===== config.mk =====
export PLATFORM = asap7
export DESIGN_NAME = trace_ctrl
export DESIGN_NICKNAME = d
export VERILOG_FILES = /design/src/rtl/graph_pkg.sv /design/src/rtl/trace_bank.sv /design/src/rtl/trace_ctrl.sv
export SDC_FILE = /design/constraint.sdc
export NUM_CORES = 1
export LEC_CHECK = 0
export CAP_MARGIN = 20
export CORE_MARGIN = 1.2
export CORE_UTILIZATION = 30
export CORNER = BC
export DETAILED_ROUTE_END_ITERATION = 12
export DONT_BUFFER_PORTS = 1
export PLACE_DENSITY = 0.55
export REMOVE_ABC_BUFFERS = 1
export SYNTH_ARGS = -nofsm -noshare
export SYNTH_HDL_FRONTEND = slang
export SYNTH_SLANG_ARGS = --single-unit

===== constraint.sdc =====
# times in ps, capacitances in fF
create_clock -name clk -period 740 [get_ports clk]
set_input_delay 37 -clock clk [delete_from_list [all_inputs] [get_ports clk]]
set_output_delay 37 -clock clk [all_outputs]
set_load 5 [all_outputs]

===== src/rtl/graph_pkg.sv =====
// Encodings shared by the trace sequencer and the pixel renderer's colour logic.
package graph_pkg;

  typedef enum logic [1:0] {
    ST_IDLE    = 2'b00,
    ST_ARMED   = 2'b01,
    ST_CAPTURE = 2'b10,
    ST_DONE    = 2'b11
  } status_e;

  typedef enum logic [1:0] {
    S_LOW   = 2'b00,
    S_HIGH  = 2'b01,
    S_UNDEF = 2'b10,
    S_HIZ   = 2'b11
  } sample_e;

endpackage


===== src/rtl/trace_bank.sv =====
// Double-buffered sample store: capture writes the back bank, display reads the front bank.
module trace_bank
  import graph_pkg::*;
#(
  parameter int unsigned CELLS = 32,
  parameter int unsigned CW    = 5
) (
  input  logic          clk,
  input  logic          rst_n,
  input  logic          we_i,
  input  logic [CW-1:0] waddr_i,
  input  logic [1:0]    wdata_i,
  input  logic          swap_i,
  input  logic [CW-1:0] rcol_i,
  output logic [1:0]    rdata_o,
  output logic [1:0]    rprev_o
);

  logic [1:0]    bank0_q [CELLS];
  logic [1:0]    bank1_q [CELLS];
  logic          sel_q;
  logic [CW-1:0] pcol;

  // sel_q names the front bank; the other one is always the write target.
  always_ff @(posedge clk or negedge rst_n) begin
    if (!rst_n) begin
      sel_q   <= 1'b0;
      bank0_q <= '{default: S_LOW};
      bank1_q <= '{default: S_LOW};
    end else begin
      if (we_i && sel_q)  bank0_q[waddr_i] <= wdata_i;
      if (we_i && !sel_q) bank1_q[waddr_i] <= wdata_i;
      if (swap_i)         sel_q <= ~sel_q;
    end
  end

  assign pcol    = rcol_i - CW'(1);
  assign rdata_o = sel_q ? bank1_q[rcol_i] : bank0_q[rcol_i];
  assign rprev_o = sel_q ? bank1_q[pcol]   : bank0_q[pcol];

endmodule


===== src/rtl/trace_ctrl.sv =====
// Capture-and-display sequencer for one logic-monitor channel: trigger/capture FSM,
// bank swap at frame start, and pixel-to-cell scan feeding the trace renderer.
module trace_ctrl
  import graph_pkg::*;
#(
  parameter int unsigned CELLS = 32,
  parameter int unsigned CW    = 5,
  parameter logic [10:0] PX    = 11'd10,
  parameter logic [10:0] BX    = 11'd10
) (
  input  logic        clk,
  input  logic        rst,
  input  logic        sample_en,
  input  logic [1:0]  sample,
  input  logic        arm,
  input  logic        frame_start,
  input  logic [10:0] x,
  input  logic [9:0]  y,
  output logic [10:0] x_d,
  output logic [9:0]  y_d,
  output logic [1:0]  state,
  output logic        change,
  output logic        in_trace,
  output logic [1:0]  status
);

  status_e       fsm_q;
  logic [CW-1:0] wr_ptr_q;
  logic [1:0]    prev_q;
  logic          trigger;

  logic          we;
  logic [CW-1:0] waddr;
  logic          swap;
  logic [1:0]    rdata;
  logic [1:0]    rprev;

  logic [CW-1:0] col_q, col_d;
  logic [10:0]   sub_q, sub_d;
  logic          active_q, active_d;
  logic [10:0]   x_d_q;
  logic [9:0]    y_d_q;
  logic [1:0]    state_q;
  logic          change_q;
  logic          in_trace_q;

  assign trigger = sample_en && (sample == S_HIGH) && (prev_q == S_LOW);

  always_ff @(posedge clk or negedge rst) begin
    if (!rst) begin
      fsm_q    <= ST_IDLE;
      wr_ptr_q <= '0;
      prev_q   <= S_LOW;
    end else begin
      if (sample_en) prev_q <= sample;
      unique case (fsm_q)
        ST_IDLE: if (arm) fsm_q <= ST_ARMED;
        ST_ARMED: if (trigger) begin
          fsm_q    <= ST_CAPTURE;
          wr_ptr_q <= CW'(1);
        end
        ST_CAPTURE: begin
          if (arm) begin
            fsm_q    <= ST_ARMED;
            wr_ptr_q <= '0;
          end else if (sample_en) begin
            wr_ptr_q <= wr_ptr_q + CW'(1);
            if (wr_ptr_q == CW'(CELLS - 1)) fsm_q <= ST_DONE;
          end
        end
        ST_DONE: if (frame_start) fsm_q <= ST_IDLE;
        default: fsm_q <= ST_IDLE;
      endcase
    end
  end

  // A restart request in CAPTURE takes precedence over a coincident sample.
  assign we    = (fsm_q == ST_ARMED && trigger) ||
                 (fsm_q == ST_CAPTURE && sample_en && !arm);
  assign waddr = (fsm_q == ST_ARMED) ? '0 : wr_ptr_q;
  assign swap  = (fsm_q == ST_DONE) && frame_start;

  trace_bank #(
    .CELLS(CELLS),
    .CW   (CW)
  ) u_bank (
    .clk    (clk),
    .rst_n  (rst),
    .we_i   (we),
    .waddr_i(waddr),
    .wdata_i(sample),
    .swap_i (swap),
    .rcol_i (col_d),
    .rdata_o(rdata),
    .rprev_o(rprev)
  );

  // x_d_q is also the previous x, which exposes a line wrap while active.
  always_comb begin
    col_d    = col_q;
    sub_d    = sub_q;
    active_d = active_q;
    if (x == PX) begin
      col_d    = '0;
      sub_d    = '0;
      active_d = 1'b1;
    end else if (active_q) begin
      if (x < x_d_q) begin
        active_d = 1'b0;
      end else if (sub_q == BX - 11'd1) begin
        sub_d = '0;
        col_d = col_q + CW'(1);
        if (col_q == CW'(CELLS - 1)) active_d = 1'b0;
      end else begin
        sub_d = sub_q + 11'd1;
      end
    end
  end

  // Pixel outputs come from the next-state counters so they align with x_d.
  always_ff @(posedge clk or negedge rst) begin
    if (!rst) begin
      col_q      <= '0;
      sub_q      <= '0;
      active_q   <= 1'b0;
      x_d_q      <= '0;
      y_d_q      <= '0;
      state_q    <= S_LOW;
      change_q   <= 1'b0;
      in_trace_q <= 1'b0;
    end else begin
      col_q      <= col_d;
      sub_q      <= sub_d;
      active_q   <= active_d;
      x_d_q      <= x;
      y_d_q      <= y;
      in_trace_q <= active_d;
      state_q    <= active_d ? rdata : S_LOW;
      change_q   <= active_d && (sub_d == '0) && (col_d != '0) && (rdata != rprev);
    end
  end

  assign x_d      = x_d_q;
  assign y_d      = y_d_q;
  assign state    = state_q;
  assign change   = change_q;
  assign in_trace = in_trace_q;
  assign status   = fsm_q;

endmodule


-- Word level (Yosys, flattened, before mapping)
Index checks and enable logic that the tools add are counted.
- equal/unequal tests: 14
- mux-type cells: 44
- bitwise logic cells: 4
- reduce and logical (&&, ||, !) cells: 22
- $lt $le $gt $ge: 5
- $add $sub $neg: 4
- operator list (kind ; number):
    $bwmux 64 ; 2
    $mux 11 ; 4
    $bmux 2 s5 ; 4
    $mux 5 ; 8
    $mux 2 ; 18
    $eq 11x4->1 const B ; 2
    $ge 6x6->1 const B ; 3
    $not 5->6 ; 3
    $logic_and 1x1->1 ; 12
    $add 11x1->11 const B ; 1
    $logic_not 11->1 ; 1
    $lt 11x11->1 ; 1
    $add 5x1->5 const B ; 2
    $demux 2 s5 ; 1
    $eq 5x5->1 const B ; 2
    $pmux 5 s2 ; 1
    $pmux 2 s4 ; 1
    $lt 6x1->1 const B ; 1
    $ne 2x2->1 const B ; 3
    $ne 3x3->1 const B ; 2
    $mux 1 ; 5
    $reduce_and 5->1 ; 1
    $reduce_bool 5->1 ; 1
    $sub 5x1->5 const B ; 1
    other kinds (9) ; 13
- output and inout port bits: 27
- logic and storage cells: 168
- input bits: 28
- register bits after elaboration: 179

-- Depth between registers and ports, before layout
Gate-level depths: netlist (run 1).
- word-level depth: 13
- gate-level depth with buffers: 17

-- By module
From an unflattened synthesis (run 1), not the netlist that was laid out.
- cell total of the unflattened synthesis: 1227
- area, all modules: 164.083 um^2
- by module, submodules not included (module ; cells each ; area an instance (um^2) ; instances):
    trace_bank ; 942 ; 123.901 ; 1
    trace_ctrl ; 285 ; 40.182 ; 1

-- Worst setup path after synthesis (run 1)
No wires, ideal clock.
- path type: register to register
- start point: register x_d_q[10] (netlist: x_d[10])
- end point: register change_q (netlist: change)
- buffers on the path: 1
- setup slack: 352.0 ps
- stages on the path, launching flop included: 15
- library setup time: 14.7 ps
- data arrival time: 373.3 ps
- cells stage by stage: DFFASRHQNx1 > XOR2x1 > OA211x2 > AOI221x1 > AOI211x1 > OR3x1 > INVx1 > XNOR2x2 > BUFx6f > OA211x2 > OA21x2 > OAI21x1 > AO32x1 > XOR2x1 > OA31x2
- cells in the longest elaborated chain, start to end: 12
- elaborated cells between the ends (all ways): 33
- RTL lines (element ; line ; source):
    start, declared ; trace_ctrl.sv:41 ; logic [10:0] x_d_q;
    start signal, assigned ; trace_ctrl.sv:126 ; x_d_q <= '0;
    start signal, assigned ; trace_ctrl.sv:135 ; x_d_q <= x;
    $lt 11x11->1 (*) ; trace_ctrl.sv:108 ; if (x < x_d_q) begin
    $mux 5 ; trace_ctrl.sv:108 ;
    $mux 5 ; trace_ctrl.sv:107 ; end else if (active_q) begin
    $mux 5 ; trace_ctrl.sv:103 ; if (x == PX) begin
    $sub 5x1->5 ; trace_bank.sv:37 ; assign pcol = rcol_i - CW'(1);
    $not 5->6 (not written as such) ; trace_bank.sv:39 ; assign rprev_o = sel_q ? bank1_q[pcol] : bank0_q[pcol];
    $bmux 2 s5 ; trace_bank.sv:39 ;
    $mux 2 (not written as such) (2 in a row) ; trace_bank.sv:39 ;
    $mux 2 ; trace_bank.sv:39 ;
    $ne 2x2->1 ; trace_ctrl.sv:139 ; change_q <= active_d && (sub_d == '0) && (col_d != '0) && (rdata != rprev);
    $logic_and 1x1->1 (*) ; trace_ctrl.sv:139 ;
    end signal, assigned ; trace_ctrl.sv:139 ;
    end, declared ; trace_ctrl.sv:44 ; logic change_q;
Mark *: on every way between the ends. The rest lies on a longest branch, timed or not. The select of a mux whose other input is x is not followed.
A chain may end at the register's enable or synchronous reset.

-- Worst setup path in the final report (run 1)
Same ends and word-level chain as after synthesis.

==> impl_metrics.tcl, run 1 <==
set metrics [dict create \
    status "completed" \
    final_cells 1616 \
    portBuffers 0 \
    comb_power_share 0.136 \
    synth_fa_ha_area_frac 0.001548 \
    synth_area_leaders "DFFASRHQNx1 40%, AO21x1 8.3%, NAND2x1 5.9%, OA211x2 5.1%, NOR2x1 4.8%" \
    synth_simple_gate_area_share 0.2158 \
    synth_xor_area_frac 0.02210 \
    crit_type "flop to flop" \
    hpwl_um 2902 \
    pin_count 55 \
    placed_cell_area_um2 176.4 \
    drc 0 \
    maxCapViolCount 0 \
    via_per_inst 8.042 \
    finalNetCount 1457 \
    clockRootBuffer "BUFx8" \
    grt_max_degree 180 \
    wire_per_inst_um 2.826 \
    vias 13000 \
    core_area_um2 556.9 \
    grt-ovfl-total 0 \
    irDropWorstVdd_mv 1.829 \
    die_area_um2 684.9 \
    cts_inserted_buffers 17 \
    seqPwrFrac 0.383 \
    cts.sinks 179 \
    worstHoldPathCells 4 \
    grt_pass1_wl_um 6730 \
    first_iter_violations 277 \
    pwr-share-clk 0.480 \
    diodes 0 \
    synthCells 1206 \
    cp_cell_sequence "XOR2x1 > OA211x2 > AOI221x1 > AOI211x1 > OR3x1 > INVx1 > XNOR2x2 > OA221x2 > OR3x1 > OA211x2 > OA21x2 > NOR3x1 > OA31x2" \
    fillers 2557 \
    critPathCaptureType "flop" \
    yosysWarnings 1 \
    skew_ps 5.540 \
    first_pass_iters 4 \
    synth_area_leader_cell "DFFASRHQNx1" \
    cpMaxStageDelayCell "OR3x1" \
    leakagePower_uw 0.1162 \
    synth_seq_cells 179 \
    finalMaxSlewViolations 0 \
    clockBufferDepth 2 \
    design_area_um2 192.8 \
    grt_util_all_layers 0.08031 \
    htreeDepth 4 \
    switching_share 0.3000 \
    drive_above_1_share 0.2989 \
    cts.clk_slew.worst_paths_ps 11 \
    ys_async_sr_fraction 1.000 \
    setup_ws_ps 204.8 \
    crit_cells 13 \
    cp_top_family "compound AO/OA/AOI/OAI gates" \
    reg2reg_depth 13 \
    synth.avg_cell_area_um2 0.1406 \
    finalCritPeriodShare 0.7232 \
    cts_setup_buffers 0 \
    cp.required_ps 786 \
    crit_arrival_ps 581 \
    pre_cts_ws_ps 221.6 \
    synthDistinctLibCells 48 \
    slowest_delay_ps 74 \
    hold_viol 0 \
    tns_ps 0 \
    p_int_uw 608.6 \
    yosysSeqAreaShare 0.4003 \
    synth_compound_area_frac 0.3015 \
    synth_comb_area_leader "compound AO/OA/AOI/OAI gates" \
    gp_congestion 0.5697 \
    hp-class "input pin to flop" \
    startpoint_type "flop" \
    netlist_area_um2 169.5 \
    worst_pin_slew_ps 198.2 \
    fp.dieW_um 26.17 \
    powerDensity_mw_per_mm2 4509 \
    slew_headroom 0.3808 \
    critical_path_buf_inv_count 1 \
    cts_tree "done" \
    setup-violations-final 0 \
    fmax_ghz 1.868 \
    initial_core_util 0.3044 \
    rows 87 \
    clk_latency_ps 63 \
    syn_to_final_growth_pct 13.75 \
    synth-main-ff-cell "DFFASRHQNx1" \
    place_inst 1482 \
    p_sw_uw 260.9 \
    timing.hold.ws_ps 6.436 \
    synth_top_area_frac 0.4003 \
    ant_nets 0 \
    rsz0062_at_grt "false" \
    cp_max_fo 20 \
    layout_common_cells "179 x DFFASRHQNx1, 179 x TIEHIx1, 161 x AO21x1, 115 x NAND2x1, 100 x BUFx2" \
    period_needed_ps 535.2 \
    grt_pass1_vias 11200 \
    die_h_um 26.17 \
    finalWirelength_um 4567 \
]
[worst reg2reg max path, stage by stage (launching register included)]
cell and delay [ps]:
DFFASRHQNx1 55, XOR2x1 26, OA211x2 33, AOI221x1 30
AOI211x1 40, OR3x1 74, INVx1 80, XNOR2x2 56
OA221x2 29, OR3x1 20, OA211x2 25, OA21x2 19
NOR3x1 11, OA31x2 21
[synth_stat cells (all sizes together) (10+ instances only)]
library cell,n
AND2,81
AND3,33
AND4,24
AO21,161
AO221,17
AOI21,24
AOI22,12
BUF,82
DFFASRHQN,179
INV,77
NAND2,115
NOR2,93
OA21,66
OA211,74
OA22,10
OA221,11
OAI21,13
OAI22,10
OR3,20
OR5,10
XNOR2,14
[through the flow]
stage          total power, uW    util
2_1_floorplan            419.5       -
3_3_place_gp             431.9  0.3168
3_5_place_dp             431.6  0.3168
4_1_cts                  875.0  0.3449
5_1_grt                  896.2  0.3463
6_report                 869.6  0.3463
[power by group through the flow]
stage / clock, uW / combinational [uW] / sequential, uW
2_1_floorplan: 0 / 83.9 / 336
3_3_place_gp: 0 / 91.9 / 340
3_5_place_dp: 0 / 91.7 / 340
4_1_cts: 424 / 117 / 334
5_1_grt: 438 / 125 / 334
6_report: 418 / 119 / 333
[cells by family after synthesis]
| kind of cell | count (synthesis) |
|---|---|
| DFF | 179 |
| buffers and inverters | 159 |
| adders and majority gates | 2 |
| xor gates and xnor gates | 23 |
| other | 1 |
| and+or+nand+nor | 401 |
| AOI/OAI and AO/OA | 441 |
[layer usage]
metal  track usage  routed length [um]  up-vias
M1               -                   -     4567
M2          0.2006                1890     7542
M3          0.1555                2217      828
M4         0.01948                 388       59
M5         0.01676                  69        0
M6               0                   0        0
M7               0                   0        -
[area by class of cell]
| cell class | count | area (um2) | area share |
|---|---|---|---|
| multi-input combinational | 867 | 91.69 | 0.4755 |
| clock inverter | 12 | 2.522 | 0.01308 |
| sequential | 179 | 67.86 | 0.3519 |
| tap | 174 | 5.074 | 0.02631 |
| tie | 179 | 7.829 | 0.04060 |
| inverter | 77 | 3.397 | 0.01762 |
| timing repair buffer | 108 | 8.617 | 0.04468 |
| clock buffer | 20 | 5.847 | 0.03032 |
[registers in the layout, summed over array words and instances (netlist names)]
register,flops
u_bank.bank1_q,64
prev_q,2
u_bank.sel_q,1
x_d,11
sub_q,11
wr_ptr_q,5
in_trace,1
change,1
state,2
y_d,10
status,2
u_bank.bank0_q,64
col_q,5
[worst paths after layout]
kind / endpoint / slack [ps] / start
worst min-delay path: status[0] / 6 / frame_start
worst max register to register: change / 205 / x_d[10]
worst max-delay path: change / 205 / x_d[10]
worst min register to register: u_bank.bank0_q[47] / 47 / u_bank.bank0_q[47]
max in group asynchronous: u_bank.bank1_q[39] / 579 / rst
min in group asynchronous: x_d[5] / 6 / rst
[repair_timing]
item	in CTS	in global routing
endpoints found under the setup margin	0	0
hold endpoints to repair	318	10
hold buffers	98	2
Power figures use the tool's default switching activity.
==> inputs of run 2 (changes only) <==
--- a/config.mk
+++ b/config.mk
@@ -5,6 +5,7 @@
 export SDC_FILE = /design/constraint.sdc
 export NUM_CORES = 1
 export LEC_CHECK = 0
+export ABC_AREA = 1
 export CAP_MARGIN = 20
 export CORE_MARGIN = 1.2
 export CORE_UTILIZATION = 30
==> constraint.sdc (replaced) <==
# times in ps, capacitances in fF
create_clock -name clk -period 540 [get_ports clk]
set_input_delay 27 -clock clk [delete_from_list [all_inputs] [get_ports clk]]
set_output_delay 27 -clock clk [all_outputs]
set_load 5 [all_outputs]
==> run 2 against run 1 <==
Effect of this change:
- non-clock buffer count is 30 higher
- count of clock-buffer cells in the layout is 2 higher
- die area is 9.2% higher
- hold slack worse by 1.1 ps
- first-iteration DRC count is 3.2% higher
- sequential share of layout area is 3.2 points lower
- critical path type unchanged
- worst setup slack worse by 180 ps
- combinational power grew to 3.2 times the previous value
- critical endpoint unchanged
- critical path depth is 7 higher
- register-to-register slack worse by 180 ps
- routed wire length is 3.1% higher
==> impl_metrics.tcl, run 2 <==
set metrics [dict create \
    vias 13840 \
    gp_congestion 0.5711 \
    final_common_cell "NAND2x1" \
    slew_headroom 0.3145 \
    synth.avg_cell_area_um2 0.1249 \
    setup-violations-final 0 \
    status "completed" \
    rows 91 \
    synth_top_area_frac 0.3635 \
    fmax_ghz 1.950 \
    first_iter_violations 286 \
    die_h_um 27.34 \
    grt_util_all_layers 0.07686 \
    worst_pin_slew_ps 219.3 \
    routed.top_layer "M5" \
    finalNetCount 1781 \
    grt-ovfl-total 0 \
    routed-wl-m3_um 2305 \
    clockRootBuffer "BUFx8" \
    syn_to_final_growth_pct 13.68 \
    period_needed_ps 512.8 \
    finalWirelength_um 4709 \
    pin_count 55 \
    hpwl_um 3169 \
    hp-class "input pin to flop" \
    synth-main-ff-cell "DFFASRHQNx1" \
    fp.dieW_um 27.34 \
    skew_ps 5.836 \
    synth_area_leaders "DFFASRHQNx1 36%, NAND2x1 13%, NOR2x1 9.8%, AO21x1 7.5%, OAI21x1 6.6%" \
    clockBufferDepth 2 \
    cts_tree "done" \
    drive_above_1_share 0.1393 \
    p_total_uw 1436 \
    cts.sinks 179 \
    htreeDepth 4 \
    hold_viol 0 \
    initial_core_util 0.3052 \
    startpoint_type "flop" \
    powerDensity_mw_per_mm2 6767 \
    leakagePower_uw 0.1175 \
    finalCritPeriodShare 0.9496 \
    critPathCaptureType "flop" \
    yosysWarnings 1 \
    via_per_inst 7.105 \
    finalMaxSlewViolations 0 \
    tns_ps 0 \
    fillers 2925 \
    ys_async_sr_fraction 1.000 \
    layout_common_cells "272 x NAND2x1, 208 x NOR2x1, 180 x INVx1, 179 x DFFASRHQNx1, 179 x TIEHIx1" \
    design_area_um2 212.2 \
    placed_cell_area_um2 195.3 \
    first_pass_iters 4 \
    irDropWorstVdd_mv 3.178 \
    cp.required_ps 586 \
    cp_max_fo 58 \
    ant_nets 0 \
    portBuffers 0 \
    cts.clk_slew.worst_paths_ps 11 \
    netlist_area_um2 186.7 \
    core_area_um2 611.6 \
    crit_arrival_ps 558 \
    setup_ws_ps 27.19 \
    cts_inserted_buffers 17 \
    synth_area_leader_cell "DFFASRHQNx1" \
    dr_wl_m4_um 382 \
    fin_util 0.3470 \
    yosysSeqAreaShare 0.3635 \
    drc 0 \
    diodes 0 \
    yosysMostFrequentCell "NAND2x1" \
    synth_seq_cells 179 \
    maxCapViolCount 0 \
    top_regs "u_bank.bank0_q: 64 flops, u_bank.bank1_q: 64 flops" \
    pre_cts_ws_ps 70.90 \
    grt_pass1_vias 12160 \
    synthCells 1494 \
    wl_m2_um 1944 \
    grt_pass1_wl_um 7033 \
    die_area_um2 747.7 \
    synth_common_cells "273 x NAND2x1, 209 x NOR2x1, 180 x INVx1" \
    clk_latency_ps 64 \
    synthDistinctLibCells 36 \
    grt_max_degree 176 \
    rsz0062_at_grt "false" \
    crit_type "flop to flop" \
    wire_per_inst_um 2.417 \
]
-- run 2: per-layer routing --
metal,vias up,GRT usage
M6,0,0
M2,7978,0.1898
M5,0,0.01829
M3,677,0.1508
M1,5145,-
M7,-,0
M4,41,0.01619
-- run 2: stage by stage --
step	hold WS [ps]	std cells
after floorplan	10.10	1596
after global placement	17.11	1791
after detailed placement	17.11	1791
after CTS	0.4316	1943
after global routing	3.901	1948
final	5.380	1948
-- run 2: where the power goes --
group / internal, uW / switching [uW]
logic: 149 / 235
registers: 424 / 66.8
clock network: 334 / 226
-- run 2: final timing paths --
check | cells past startpoint | to | slack, ps | startpoint
setup / recovery | 20 | change | 27 | x_d[2]
hold / removal | 5 | prev_q[1] | 5 | sample_en
setup reg to reg | 20 | change | 27 | x_d[2]
hold reg to reg | 1 | wr_ptr_q[1] | 47 | wr_ptr_q[1]
max in group asynchronous | 6 | u_bank.bank1_q[54] | 373 | rst
min in group asynchronous | 5 | x_d[2] | 10 | rst
-- run 2: logic make-up (layout without fill, tap and decap cells) --
group,Yosys count,count (layout),synth area share
AO/OA/AOI/OAI,412,412,0.2346
XOR/XNOR,15,15,0.01289
flip-flops,179,179,0.3635
AND/OR/NAND/NOR,626,626,0.3138
other,1,179,0.0002343
buffers and inverters,261,355,0.07498
-- run 2: critical path, stage by stage (launching register included) --
cell and delay [ps]:
DFFASRHQNx1 49, INVx2 20, NAND2x1 14, NAND3x1 13, NOR2x1 10, NAND2x1 10, AOI21x1 11, OAI21x1 25
OAI21x1 18, NAND2x2 22, BUFx6f 25, NOR2x2 80, NAND2x1 25, NAND2x1 15, OAI21x1 13, AOI21x1 10
OAI21x1 13, AOI21x1 11, NOR2x1 11, XOR2x2 21, AOI21x1 8
-- run 2: area by class of cell --
cell class | instances | area, um2 | share of cell area
Timing Repair Buffer | 138 | 10.96 | 0.05167
Clock inverter | 10 | 1.064 | 0.005015
Tap cell | 182 | 5.307 | 0.02501
Tie cell | 179 | 7.829 | 0.03689
Multi-Input combinational cell | 1053 | 104.9 | 0.4943
Clock buffer | 22 | 6.138 | 0.02892
Inverter | 185 | 8.165 | 0.03847
Sequential cell | 179 | 67.86 | 0.3198
-- run 2: repair_timing --
item | 4_1_cts | 5_1_grt
hold buffers | 120 | 3
setup buffers | 0 | 0
hold endpoints to repair | 256 | 15
